[src/rtl/cpu_bus_ctrl_pkg.sv]
// Shared definitions for the CPU bus controller: bus widths, FSM state
// encodings and a small request-decode helper.
package cpu_bus_ctrl_pkg;

  localparam int CPU_DATA_MSB_POS     = 7;
  localparam int CPU_FAR_ADDR_MSB_POS = 23;

  typedef enum logic [1:0] {
    ST_IDLE = 2'd0,
    ST_REQ  = 2'd1,
    ST_DONE = 2'd2
  } bus_state_t;

  function automatic logic is_access(input logic re, input logic we);
    return re | we;
  endfunction

endpackage

[src/rtl/cpu_bus_ctrl_if.sv]
// Core-side and memory-side signals of the bus controller, bundled with
// master (controller) and slave (core + memory environment) views.
interface cpu_bus_ctrl_if
  import cpu_bus_ctrl_pkg::*;
#(
  parameter int ADDR_WIDTH = CPU_FAR_ADDR_MSB_POS + 1,
  parameter int DATA_WIDTH = CPU_DATA_MSB_POS + 1
) ();

  logic                  cpu_re;
  logic                  cpu_we;
  logic [ADDR_WIDTH-1:0] cpu_addr;
  logic [DATA_WIDTH-1:0] cpu_data_out;
  logic [DATA_WIDTH-1:0] cpu_data_in;
  logic                  cpu_enable;

  // Memory handshake: mem_req rises with mem_addr/mem_we/mem_wdata valid and
  // holds them stable until completion; mem_ack is a one-cycle strobe that is
  // only meaningful while mem_req=1 (mem_rdata valid with it on reads). The
  // controller may drop mem_req without an ack on timeout or reset.
  logic                  mem_req;
  logic                  mem_we;
  logic [ADDR_WIDTH-1:0] mem_addr;
  logic [DATA_WIDTH-1:0] mem_wdata;
  logic [DATA_WIDTH-1:0] mem_rdata;
  logic                  mem_ack;

  logic                  bus_err;
  bus_state_t            dbg_state;

  modport master (
    input  cpu_re, cpu_we, cpu_addr, cpu_data_out, mem_rdata, mem_ack,
    output cpu_data_in, cpu_enable, mem_req, mem_we, mem_addr, mem_wdata,
           bus_err, dbg_state
  );

  modport slave (
    output cpu_re, cpu_we, cpu_addr, cpu_data_out, mem_rdata, mem_ack,
    input  cpu_data_in, cpu_enable, mem_req, mem_we, mem_addr, mem_wdata,
           bus_err, dbg_state
  );

endinterface

[src/rtl/cpu_bus_ctrl.sv]
// Single-outstanding CPU-to-memory bus controller: stalls the core while a
// req/ack access runs, with timeout, open-bus read value and sticky error.
module cpu_bus_ctrl
  import cpu_bus_ctrl_pkg::*;
#(
  parameter int ADDR_WIDTH     = CPU_FAR_ADDR_MSB_POS + 1,
  parameter int DATA_WIDTH     = CPU_DATA_MSB_POS + 1,
  parameter int TIMEOUT_CYCLES = 16
) (
  input logic            clk,
  input logic            rst,
  cpu_bus_ctrl_if.master bus
);

  localparam int CNT_W = $clog2(TIMEOUT_CYCLES);
  localparam logic [CNT_W-1:0] CNT_LAST = CNT_W'(TIMEOUT_CYCLES - 1);

  bus_state_t            state;
  logic [CNT_W-1:0]      cnt;
  logic                  req_q;
  logic                  we_q;
  logic [ADDR_WIDTH-1:0] addr_q;
  logic [DATA_WIDTH-1:0] wdata_q;
  logic [DATA_WIDTH-1:0] rdata_q;
  logic [DATA_WIDTH-1:0] open_bus;
  logic                  err_q;

  always_ff @(posedge clk) begin
    if (rst) begin
      state    <= ST_IDLE;
      cnt      <= '0;
      req_q    <= 1'b0;
      we_q     <= 1'b0;
      addr_q   <= '0;
      wdata_q  <= '0;
      rdata_q  <= '0;
      open_bus <= '0;
      err_q    <= 1'b0;
    end else begin
      case (state)
        ST_IDLE: begin
          if (is_access(bus.cpu_re, bus.cpu_we)) begin
            addr_q  <= bus.cpu_addr;
            wdata_q <= bus.cpu_data_out;
            we_q    <= bus.cpu_we;
            req_q   <= 1'b1;
            cnt     <= '0;
            state   <= ST_REQ;
          end
        end
        ST_REQ: begin
          // An ack in the final counted cycle still wins over the abort.
          if (bus.mem_ack) begin
            req_q <= 1'b0;
            if (!we_q) begin
              rdata_q  <= bus.mem_rdata;
              open_bus <= bus.mem_rdata;
            end
            state <= ST_DONE;
          end else if (cnt == CNT_LAST) begin
            req_q <= 1'b0;
            if (!we_q) begin
              rdata_q <= open_bus;
            end
            err_q <= 1'b1;
            state <= ST_DONE;
          end else begin
            cnt <= cnt + 1'b1;
          end
        end
        ST_DONE: begin
          state <= ST_IDLE;
        end
        default: begin
          state <= ST_IDLE;
        end
      endcase
    end
  end

  // The core stalls in the very cycle it raises a request.
  assign bus.cpu_enable = !rst &&
                          ((state == ST_DONE) ||
                           ((state == ST_IDLE) && !is_access(bus.cpu_re, bus.cpu_we)));

  assign bus.cpu_data_in = rdata_q;
  assign bus.mem_req     = req_q;
  assign bus.mem_we      = we_q;
  assign bus.mem_addr    = addr_q;
  assign bus.mem_wdata   = wdata_q;
  assign bus.bus_err     = err_q;
  assign bus.dbg_state   = state;

endmodule

[src/flat_wrapper.sv]
// flat-port wrapper written by rule: the top's interface ports become plain ports
module cpu_bus_ctrl_flat import cpu_bus_ctrl_pkg::*;
#(
  parameter int ADDR_WIDTH     = CPU_FAR_ADDR_MSB_POS + 1,
  parameter int DATA_WIDTH     = CPU_DATA_MSB_POS + 1,
  parameter int TIMEOUT_CYCLES = 16
)
  (clk, rst, bus_cpu_re, bus_cpu_we, bus_cpu_addr, bus_cpu_data_out, bus_mem_rdata, bus_mem_ack, bus_cpu_data_in, bus_cpu_enable, bus_mem_req, bus_mem_we, bus_mem_addr, bus_mem_wdata, bus_bus_err, bus_dbg_state);
  cpu_bus_ctrl_if #(.ADDR_WIDTH(ADDR_WIDTH), .DATA_WIDTH(DATA_WIDTH)) bus_i ();
  input logic clk;
  input logic rst;
  input wire logic [$bits(bus_i.cpu_re)-1:0] bus_cpu_re;
  input wire logic [$bits(bus_i.cpu_we)-1:0] bus_cpu_we;
  input wire logic [$bits(bus_i.cpu_addr)-1:0] bus_cpu_addr;
  input wire logic [$bits(bus_i.cpu_data_out)-1:0] bus_cpu_data_out;
  input wire logic [$bits(bus_i.mem_rdata)-1:0] bus_mem_rdata;
  input wire logic [$bits(bus_i.mem_ack)-1:0] bus_mem_ack;
  output wire logic [$bits(bus_i.cpu_data_in)-1:0] bus_cpu_data_in;
  output wire logic [$bits(bus_i.cpu_enable)-1:0] bus_cpu_enable;
  output wire logic [$bits(bus_i.mem_req)-1:0] bus_mem_req;
  output wire logic [$bits(bus_i.mem_we)-1:0] bus_mem_we;
  output wire logic [$bits(bus_i.mem_addr)-1:0] bus_mem_addr;
  output wire logic [$bits(bus_i.mem_wdata)-1:0] bus_mem_wdata;
  output wire logic [$bits(bus_i.bus_err)-1:0] bus_bus_err;
  output wire logic [$bits(bus_i.dbg_state)-1:0] bus_dbg_state;
  assign bus_i.cpu_re = bus_cpu_re;
  assign bus_i.cpu_we = bus_cpu_we;
  assign bus_i.cpu_addr = bus_cpu_addr;
  assign bus_i.cpu_data_out = bus_cpu_data_out;
  assign bus_i.mem_rdata = bus_mem_rdata;
  assign bus_i.mem_ack = bus_mem_ack;
  assign bus_cpu_data_in = bus_i.cpu_data_in;
  assign bus_cpu_enable = bus_i.cpu_enable;
  assign bus_mem_req = bus_i.mem_req;
  assign bus_mem_we = bus_i.mem_we;
  assign bus_mem_addr = bus_i.mem_addr;
  assign bus_mem_wdata = bus_i.mem_wdata;
  assign bus_bus_err = bus_i.bus_err;
  assign bus_dbg_state = bus_i.dbg_state;
  cpu_bus_ctrl #(.ADDR_WIDTH(ADDR_WIDTH), .DATA_WIDTH(DATA_WIDTH), .TIMEOUT_CYCLES(TIMEOUT_CYCLES)) u_core (.clk(clk), .rst(rst), .bus(bus_i));
endmodule
[config.mk]
export PLATFORM = ihp-sg13g2
export DESIGN_NAME = cpu_bus_ctrl_flat
export DESIGN_NICKNAME = d
export VERILOG_FILES = /design/src/rtl/cpu_bus_ctrl_pkg.sv /design/src/rtl/cpu_bus_ctrl_if.sv /design/src/rtl/cpu_bus_ctrl.sv /design/src/flat_wrapper.sv
export SDC_FILE = /design/constraint.sdc
export NUM_CORES = 1
export LEC_CHECK = 0
export ABC_AREA = 1
export BUFFER_PORTS_ARGS = -buffer_cell sg13g2_buf_2
export CORE_MARGIN = 22
export CORE_UTILIZATION = 45
export DETAILED_ROUTE_END_ITERATION = 16
export GPL_TIMING_DRIVEN = 0
export PLACE_DENSITY = 0.73
export SLEW_MARGIN = 40
export SYNTH_ARGS = -nofsm -noshare
export SYNTH_HDL_FRONTEND = slang
export SYNTH_SLANG_ARGS = --single-unit
[constraint.sdc]
create_clock -name clk -period 1.4 [get_ports clk]
set_input_delay 0.14 -clock clk [delete_from_list [all_inputs] [get_ports clk]]
set_output_delay 0.14 -clock clk [all_outputs]
set_load 0.02 [all_outputs]
======== Word level (Yosys, flattened, before mapping) ========
Cells that the tools add are included.
storage, ports and cells
  bits in registers ....................... 57
  output and inout port bits .............. 46
  logic and storage cells ................. 51
cells by class
  add/sub/neg operators ................... 1
  equal/unequal tests ..................... 7
  muxes and demuxes ....................... 16
  bitwise logic cells ..................... 3
  reductions and logical operators ........ 15
operator list
  operator                                                number
  two-way mux 8 bit                                       4
  two-way mux 4 bit                                       3
  AND reduction 3 bit                                     4
  one-hot mux 4 bit (2 select lines)                      1
  two-way mux 2 bit                                       3
  adder 4 x 1 -> 4 bit (second input constant)            1
  equality test 4 bit (second input constant)             1
  inequality test 2 bit (second input constant)           2
  one-hot mux 2 bit (2 select lines)                      1
  AND reduction 2 bit                                     2
  AND reduction 4 bit                                     1
  nonzero test 2 bit                                      2
  two-way mux 1 bit                                       3
  inequality test 3 x 2 -> 1 bit (second input constant)  1
  equality test 2 x 1 -> 1 bit (second input constant)    1
  equality test 2 bit (second input constant)             1
  logical AND 1 bit                                       2
  logical NOT 1 bit                                       2
  logical NOT 2 bit                                       1
  inequality test 2 x 1 -> 1 bit (second input constant)  1
  inverter 1 bit                                          2
  one-hot mux 1 bit (2 select lines)                      1
  logical OR 1 bit                                        1
  bitwise OR 1 bit                                        1

======== Logic depth before layout (Yosys ltp) ========
Gate-level depths: netlist (run 1).
  depth in word-level cells ............... 5
  mapped depth ............................ 9
  mapped depth without buffers ............ 9

======== Worst setup path after synthesis (run 1) ========
Ideal clock, no wire load.
  path kind ............................... reg-to-reg
  from .................................... register u_core.state[0], in the netlist u_core.bus.dbg_state[0]
  to ...................................... register u_core.rdata_q[0], in the netlist u_core.bus.cpu_data_in[0]
  setup time .............................. 0.119 ns
  arrival ................................. 0.957 ns
  required time ........................... 1.281 ns
  setup slack ............................. 0.323 ns
  stages on the path, launching flop included .. 9
  path buffers ............................ 0
  period minus slack after synthesis ...... 1.077 ns
  cell sequence ........................... dfrbpq_1 -> nand2_2 -> inv_4 -> nand3_1 -> nand2_2 -> inv_2 -> nor2_2 -> nor2_1 -> nor2_2
between the ends
  word-level cells in the longest chain between the ends .. 2
RTL lines
  item                           RTL line            RTL
  from (decl)                    cpu_bus_ctrl.sv:18  bus_state_t state;
  from (signal assigned)         cpu_bus_ctrl.sv:30  state <= ST_IDLE;
  from (signal assigned)         cpu_bus_ctrl.sv:48  state <= ST_REQ;
  from (signal assigned)         cpu_bus_ctrl.sv:59  state <= ST_DONE;
  equality test 2 x 1 -> 1 bit   cpu_bus_ctrl.sv:40  case (state)
  AND reduction 3 bit (no line)  -
  to (signal assigned)           cpu_bus_ctrl.sv:56  rdata_q <= bus.mem_rdata;
  to (signal assigned)           cpu_bus_ctrl.sv:63  rdata_q <= open_bus;
  to (decl)                      cpu_bus_ctrl.sv:24  logic [DATA_WIDTH-1:0] rdata_q;
Every way passes these cells.
A chain may end at the register's enable or synchronous reset.

======== Worst setup path after layout (run 1) ========
  from .................................... register u_core.state[1], in the netlist u_core.bus.dbg_state[1]
  to ...................................... register u_core.rdata_q[1], in the netlist u_core.bus.cpu_data_in[1]
Same word-level chain as after synthesis.

==> results of run 1 <==
-- registers in the layout, indices dropped and copies added, names as in the netlist --
signal / cells
u_core.bus.mem_addr: 24
u_core.bus.cpu_data_in: 8
u_core.bus.mem_wdata: 8
u_core.open_bus: 8
u_core.cnt: 4
u_core.bus.dbg_state: 2
u_core.bus.bus_err: 1
u_core.bus.mem_req: 1
u_core.bus.mem_we: 1
-- area by class of cell --
type | count | area (sq um) | share of cell area (%)
inverters | 50 | 284.9 | 4.377
flip-flops and latches | 57 | 2792 | 42.90
clock buffers | 17 | 391.9 | 6.022
tie cells | 57 | 413.7 | 6.356
clock inverters | 7 | 38.10 | 0.5854
plain buffers | 17 | 123.4 | 1.896
repair buffers | 108 | 959.8 | 14.75
multi-input cells | 170 | 1504 | 23.11
-- power breakdown --
group	internal (W)	total, W	switching, W
Combinational	0.000178	0.000484	0.000306
Clock	0.000873	0.00136	0.000486
Sequential	0.00237	0.00241	0.0000400
Total	0.00342	0.00426	0.000832
-- kinds of logic after synthesis --
family                 count (synthesis)  synth area share, %
AOI/OAI and AO/OA                     95                18.29
buffers and inverters                 67                8.664
DFF                                   57                59.26
other                                  1               0.1540
and+or+nand+nor                       75                13.63
-- worst max path at each step --
stage / endpoint / slack, ns / cells after the start
finish: u_core.bus.cpu_data_in[1] / 0.12 / 10
global route: u_core.bus.cpu_data_in[4] / 0.0008 / 10
CTS: u_core.bus.mem_addr[11] / 0.03 / 11
detailed placement: u_core.bus.cpu_data_in[2] / 0.07 / 10
global placement: u_core.bus.cpu_data_in[2] / 0.21 / 9
floorplan: u_core.bus.cpu_data_in[0] / 0.32 / 8
-- cells in the final DEF, fill, tap and decap left out, types with 2 or more instances in the layout --
master and count:
sg13g2_buf_2 92, sg13g2_dfrbpq_1 57, sg13g2_tiehi 57, sg13g2_inv_1 54, sg13g2_a21oi_1 53, sg13g2_o21ai_1 42, sg13g2_buf_1 32, sg13g2_nor2_1 24
sg13g2_buf_8 16, sg13g2_nand2_1 15, sg13g2_nand3_1 12, sg13g2_nor2_2 9, sg13g2_nor3_1 4, sg13g2_nand4_1 4, sg13g2_nor2b_1 3, sg13g2_inv_4 2
sg13g2_nand2_2 2
-- per-layer routing --
metal	vias to the layer above	share of wire, %
Metal1	1325	-
Metal2	1031	56
Metal3	30	42
Metal4	0	2.2
Metal5	-	0
-- timing repair --
item | in CTS | in global routing
setup buffers | 0 | 1
hold buffers | 1 | 0
hold endpoints to repair | 1 | 0
resized for setup | 0 | 3
setup endpoints to repair | 0 | 24
-- critical path, stage by stage, from the launching register on --
cell and delay [ns]:
sg13g2_dfrbpq_1 0.22, sg13g2_inv_4 0.04, sg13g2_nand2_2 0.09, sg13g2_inv_4 0.05, sg13g2_nand2_1 0.14, sg13g2_nand2_2 0.09, sg13g2_buf_1 0.18, sg13g2_inv_2 0.06
sg13g2_nor2_2 0.15, sg13g2_nor2_1 0.08, sg13g2_nor2_2 0.06
-- per-stage QoR --
step	instances	cell area [sq um]	setup WS, ns
final	483	6508	0.1180
after global routing	483	6508	0.0008031
after CTS	482	6496	0.03323
after detailed placement	457	6049	0.07340
after global placement	440	5926	0.2078
after floorplan	351	5118	0.3233
==> summary.log, run 1 <==
[outcome] outcome finished, violations left
[outcome] violated checks fanout limit
[critical_path] FF-to-FF setup slack 0.12 ns
[power_and_ir_drop] PnR Total Power 0.004257 W
[timing] Post-Route Setup TNS 0 ns
[floorplan] area inside the core boundary 10050 sq um
[global_route] largest net degree at the start of global routing 17
[timing] RSZ-0062 raised after global routing false
[global_route] Metal2 Track Usage GR 18.25%
[floorplan] Horiz. Die Dim 146.3 um
[floorplan] io pins 91
[route] DR DRC count 0
[clock_tree] clock insertion delay at the later pin of the skew report 0.33 ns
[yosys] sequential share of the synthesized area 59.26%
[timing] maximum clock skew at final layout 0.004673 ns
[floorplan] vertical die dimension 146.3 um
[yosys] Post-Syn Instances 295
[hold_path] path category of the worst min-delay check input pin to flip-flop
[critical_path] type of element launching the critical path flip-flop
[critical_path] worst flop-to-flop path endpoint u_core.bus.cpu_data_in[1]
[global_route] number of antenna violations at the first check in global routing 0
[critical_path] Reg-to-Reg Start u_core.bus.dbg_state[1]
[route] Metal4 Wirelength 228 um
[timing] worst hold slack 0.01780 ns
[floorplan] Well Taps 0
[timing] final number of hold-violating endpoints 0
[route] total number of vias 2386
[route] Pre-antenna DRT Iters 4
[timing] Worst-Margin Slew 0.2010 ns
[critical_path] CP Data Arrival Time 1.49 ns
[floorplan] floorplan die area 21410 sq um
[timing] worst slew margin relative to its limit 91.98%
[critical_path] reg2reg path depth 10
[timing] final number of max-transition violations 0
[route] post-route ant nets 0
[yosys] Synth area leader sg13g2_dfrbpq_1
[clock_tree] clock tree sinks 57
[critical_path] CP required 1.61 ns
[yosys] mean cell area of the mapped netlist 15.97 sq um
[timing] final worst path period share 91.57%
[yosys] top cell type's share of synthesized area 59.26%
[clock_tree] Clock Pin Slew Worst Setup and Hold Paths 0.03 ns
[clock_tree] CTS max path bufs 2
[clock_tree] depth of the CTS H-tree 4
[placed_design] count of buffers from port buffering 89
[final_layout] fraction of layout cells with a size suffix above 1 25.88%
[final_layout] Fill cells 567
[route] initial DRC count 109
[final_layout] area added between synthesis and finish 38.12%
[route] DRT Wirelength 10550 um
[clock_tree] CTS Buf Count 17
[global_route] global-route wire length before repair 16280 um
[global_route] global-route track usage on Metal3 10.31%
[critical_path] crit path kind flip-flop to flip-flop
[clock_tree] CTS tree built
[yosys] Commonest cells post-synth sg13g2_dfrbpq_1 (57), sg13g2_a21oi_1 (53), sg13g2_inv_1 (47), sg13g2_o21ai_1 (42), sg13g2_nor2_1 (24)
[route] average via count per standard cell 4.940
[timing] number of max-fanout violations in the final report 1
[route] Metal2 routed wirelength after detailed routing 5869 um
[power_and_ir_drop] leak pwr 248.9 nW
[hold_path] worst hold path stage count 3
[yosys] post-synthesis instance area 4712 sq um
[route] post-DR wirelength/cell 21.85 um
[yosys] most repeated cell in the gate-level netlist after synthesis sg13g2_dfrbpq_1
[placed_design] estimated wirelength of the detail-placed design 8529 um
[placed_design] gpl congestion 0.5513
[final_layout] net count of the finished layout 523
[global_route] total overflow reported by the global router 0
[floorplan] row count 26
[global_route] number of global-route vias before repair 2476
[timing] maximum achievable frequency 780.0 MHz
[hold_path] endpoint of the worst hold-timing path u_core.bus.mem_addr[13]
[critical_path] maximum fanout encountered on the critical timing path 8
[critical_path] Worst Setup End Kind flip-flop
[global_route] routing usage on Metal4 0.1081%
[yosys] number of unique standard cell types used by synthesis 18
[power_and_ir_drop] Peak VDD IR 0.004500 V
[flow_run] number of maximum-capacitance violations 0
[critical_path] Critical path origin u_core.bus.dbg_state[1]
[yosys] number of register bits inferred by synthesis 57
[timing] crit path time final 1.282 ns
[route] length of routed Metal3 wiring 4455 um
[global_route] overall fraction of global-route tracks in use 6.920%
[hold_path] start point of the worst min-delay path bus_cpu_addr[13]
[yosys] YS warnings 1
[global_route] layer carrying the most global-route usage Metal2
[final_layout] end-of-flow core utilization 64.77%
[final_layout] Antenna diodes 0
[yosys] Synth Flop Type sg13g2_dfrbpq_1
[power_and_ir_drop] Power Dens Cells 654.1 nW/um^2
[timing] setup violation total in the final timing report 0
[floorplan] initial standard-cell utilization of the core 46.89%
[clock_tree] root buffer cell sg13g2_buf_4
[yosys] top cells by area, synth sg13g2_dfrbpq_1 (59%), sg13g2_a21oi_1 (10%), sg13g2_o21ai_1 (8.1%)
Power figures use the tool's default switching activity.
==> run 2: changes to the inputs <==
Settings changed: CELL_PAD_IN_SITES_DETAIL_PLACEMENT set to 1, CELL_PAD_IN_SITES_GLOBAL_PLACEMENT set to 2, CORE_UTILIZATION 45 to 32, PLACE_DENSITY 0.73 to not set, PLACE_DENSITY_LB_ADDON set to 0.1.
==> summary.log, run 2 (synthesis gave the netlist of run 1 again) <==
[outcome] outcome finished, violations left
[outcome] violated checks fanout limit
[route] post-DR wirelength/cell 24.41 um [+12%]
[final_layout] area added between synthesis and finish 40.70%
[power_and_ir_drop] switching power 0.0008558 W [+2.8%]
[placed_design] estimated wirelength of the detail-placed design 9502 um [+11%]
[timing] worst hold slack 0.01262 ns [-0.005180 ns]
[final_layout] non-filler instance count after layout 490 [+1.4%]
[critical_path] CP Data Arrival Time 1.45 ns [-0.04 ns]
[global_route] number of antenna violations at the first check in global routing 0 [unchanged]
[placed_design] Placed Cells incl. Taps 457 [unchanged]
[critical_path] maximum fanout encountered on the critical timing path 8 [unchanged]
[final_layout] net count of the finished layout 530 [+1.3%]
[final_layout] max FFs per register 24 [unchanged]
[placed_design] Placed Instance Area 6049 sq um [unchanged]
[power_and_ir_drop] clock group share of total power 32.1% [+0.2 points]
[critical_path] critical path's slowest cell sg13g2_dfrbpq_1
[route] average via count per standard cell 4.851 [-1.8%]
[route] post-route ant nets 0 [unchanged]
[global_route] largest net degree at the start of global routing 17 [unchanged]
[placed_design] gpl congestion 0.4838 [-12%]
[critical_path] crit path cell chain inv_1 > buf_2 > nand3_1 > buf_1 > buf_1 > buf_1 > o21ai_1 > a21oi_1
[global_route] global-route wire length before repair 17680 um [+8.6%]
[final_layout] most common library cell in the layout ignoring fill and taps sg13g2_buf_2
[timing] setup violation total in the final timing report 0 [unchanged]
[final_layout] fraction of layout cells with a size suffix above 1 26.12% [+0.24 points]
[critical_path] Most Frequent Cell on Critical Path sg13g2_buf_1
[route] Max Used Layer Metal4
[final_layout] Antenna diodes 0 [unchanged]
[route] length of routed Metal3 wiring 5225 um [+17%]
[critical_path] type of element launching the critical path flip-flop
[clock_tree] CTS Buf Count 17 [unchanged]
[floorplan] Horiz. Die Dim 165.3 um [+13%]
[route] Pre-antenna DRT Iters 3 [-1]
[timing] worst slew margin relative to its limit 91.81% [-0.18 points]
[power_and_ir_drop] leak pwr 460.0 nW [+85%]
[timing] final worst path period share 88.45% [-3.1 points]
[hold_path] path category of the worst min-delay check input pin to flip-flop
[critical_path] crit path kind flip-flop to flip-flop
[placed_design] count of buffers from port buffering 89 [unchanged]
[timing] Post-Route Setup TNS 0 ns [unchanged]
[floorplan] area inside the core boundary 14170 sq um [+41%]
[timing] maximum achievable frequency 807.6 MHz [+3.5%]
[global_route] overall fraction of global-route tracks in use 6.133% [-0.79 points]
[timing] maximum clock skew at final layout 0.005577 ns [+0.0009040 ns]
[timing] number of max-fanout violations in the final report 1 [unchanged]
[final_layout] highest-count cells in the layout ignoring fill and taps sg13g2_buf_2 (94), sg13g2_dfrbpq_1 (57), sg13g2_tiehi (57)
[floorplan] initial standard-cell utilization of the core 33.24% [-14 points]
[floorplan] row count 31 [+19%]
[clock_tree] CTS max path bufs 2 [unchanged]
[power_and_ir_drop] PnR Total Power 0.004294 W [+0.85%]
[floorplan] floorplan die area 27340 sq um [+28%]
[floorplan] io pins 91 [unchanged]
[critical_path] CP required 1.61 ns [about the same]
[route] DR DRC count 0 [unchanged]
[power_and_ir_drop] Comb power frac 11.8% [+0.4 points]
[route] initial DRC count 92 [-16%]
[power_and_ir_drop] switching portion of total power 19.93% [+0.38 points]
[clock_tree] Clock Pin Slew Worst Setup and Hold Paths 0.03 ns [about the same]
[power_and_ir_drop] Peak VDD IR 0.009641 V [+110%]
[global_route] total overflow reported by the global router 0 [unchanged]
[timing] Worst-Margin Slew 0.2054 ns [+0.004407 ns]
[clock_tree] clock tree sinks 57 [unchanged]
[clock_tree] clock insertion delay at the later pin of the skew report 0.33 ns [about the same]
[floorplan] vertical die dimension 165.3 um [+13%]
[clock_tree] CTS tree built
[route] DRT Wirelength 11960 um [+13%]
[timing] crit path time final 1.238 ns [-0.04381 ns]
[route] Metal2 routed wirelength after detailed routing 6733 um [+15%]
[power_and_ir_drop] Internal Dissipation 0.003437 W [+0.36%]
[timing] final number of hold-violating endpoints 0 [unchanged]
[final_layout] Fill cells 1040 [+83%]
[critical_path] Crit path largest cell delay 0.20 ns [-0.02 ns]
[flow_run] number of maximum-capacitance violations 0 [unchanged]
[route] total number of vias 2377 [-0.38%]
[timing] final number of max-transition violations 0 [unchanged]
[clock_tree] depth of the CTS H-tree 4 [unchanged]
[critical_path] FF-to-FF setup slack 0.16 ns [+0.04 ns]
[power_and_ir_drop] part of the total power dissipated in sequential elements 56.2% [-0.5 points]
[power_and_ir_drop] Power Dens Cells 647.6 nW/um^2 [-1.0%]
[global_route] number of global-route vias before repair 2580 [+4.2%]
[timing] RSZ-0062 raised after global routing false
[clock_tree] root buffer cell sg13g2_buf_4
[final_layout] total non-filler cell area in the finished layout 6630 sq um [+1.9%]
[critical_path] Worst Setup End Kind flip-flop
[floorplan] Well Taps 0 [unchanged]
[route] Metal4 Wirelength 3 um [-99%]
## run 2: cell count changes in the layout (fill, tap and decap cells not counted)
cell                  delta
sg13g2_dlygate4sd3_1     +7
sg13g2_buf_1             -2
sg13g2_nor2_2            +1
sg13g2_buf_2             +2
sg13g2_nor2_1            -1
## run 2: area by class of cell
type	count	area, sq um	share of cell area (%)
tie cells	57	413.7	6.240
plain buffers	17	123.4	1.861
multi-input cells	170	1508	22.74
clock inverters	7	38.10	0.5747
flip-flops and latches	57	2792	42.12
repair buffers	115	1078	16.26
inverters	50	284.9	4.297
clock buffers	17	391.9	5.911
## run 2: power by group through the flow
| stage | sequential [W] | combinational (W) | clock [W] |
|---|---|---|---|
| after floorplan | 0.00250 | 0.000197 | 0 |
| after global placement | 0.00243 | 0.000468 | 0 |
| after detailed placement | 0.00243 | 0.000498 | 0 |
| after CTS | 0.00241 | 0.000504 | 0.00141 |
| after global routing | 0.00242 | 0.000572 | 0.00149 |
| final | 0.00241 | 0.000505 | 0.00138 |
## run 2: per-stage QoR
stage	setup WS [ns]	utilization [%]
2_1_floorplan	0.3233	-
3_3_place_gp	0.1235	41.81
3_5_place_dp	-0.05704	42.68
4_1_cts	0.01337	45.99
5_1_grt	0.002545	46.77
6_report	0.1618	46.77
## run 2: timing repair
action	in CTS	in global routing
hold endpoints to repair	2	6
cloned	0	0
pin swaps	1	0
hold buffers	2	6
setup endpoints to repair	8	37
setup buffers	1	0
gates resized for setup	0	6
## run 2: critical path, delay by kind of cell (launching register included)
kind / cells / cell delay [ns]
AO/OA/AOI/OAI: 2 / 0.16
flip-flops: 1 / 0.20
AND/OR/NAND/NOR: 1 / 0.06
buffers and inverters: 5 / 0.70
## run 2: per-layer routing
| metal | global-route usage (%) | up-vias |
|---|---|---|
| Metal2 | 16.14 | 1041 |
| Metal3 | 9.213 | 2 |
| Metal4 | 0 | 0 |
| Metal1 | - | 1334 |
| Metal5 | 0 | - |
## run 2: worst paths after layout
check / start / endpoint / cells after the start
setup / recovery: u_core.bus.mem_we / u_core.open_bus[1] / 8
setup reg to reg: u_core.bus.mem_we / u_core.open_bus[1] / 8
hold reg to reg: u_core.bus.mem_addr[22] / u_core.bus.mem_addr[22] / 2
hold / removal: bus_cpu_addr[13] / u_core.bus.mem_addr[13] / 3
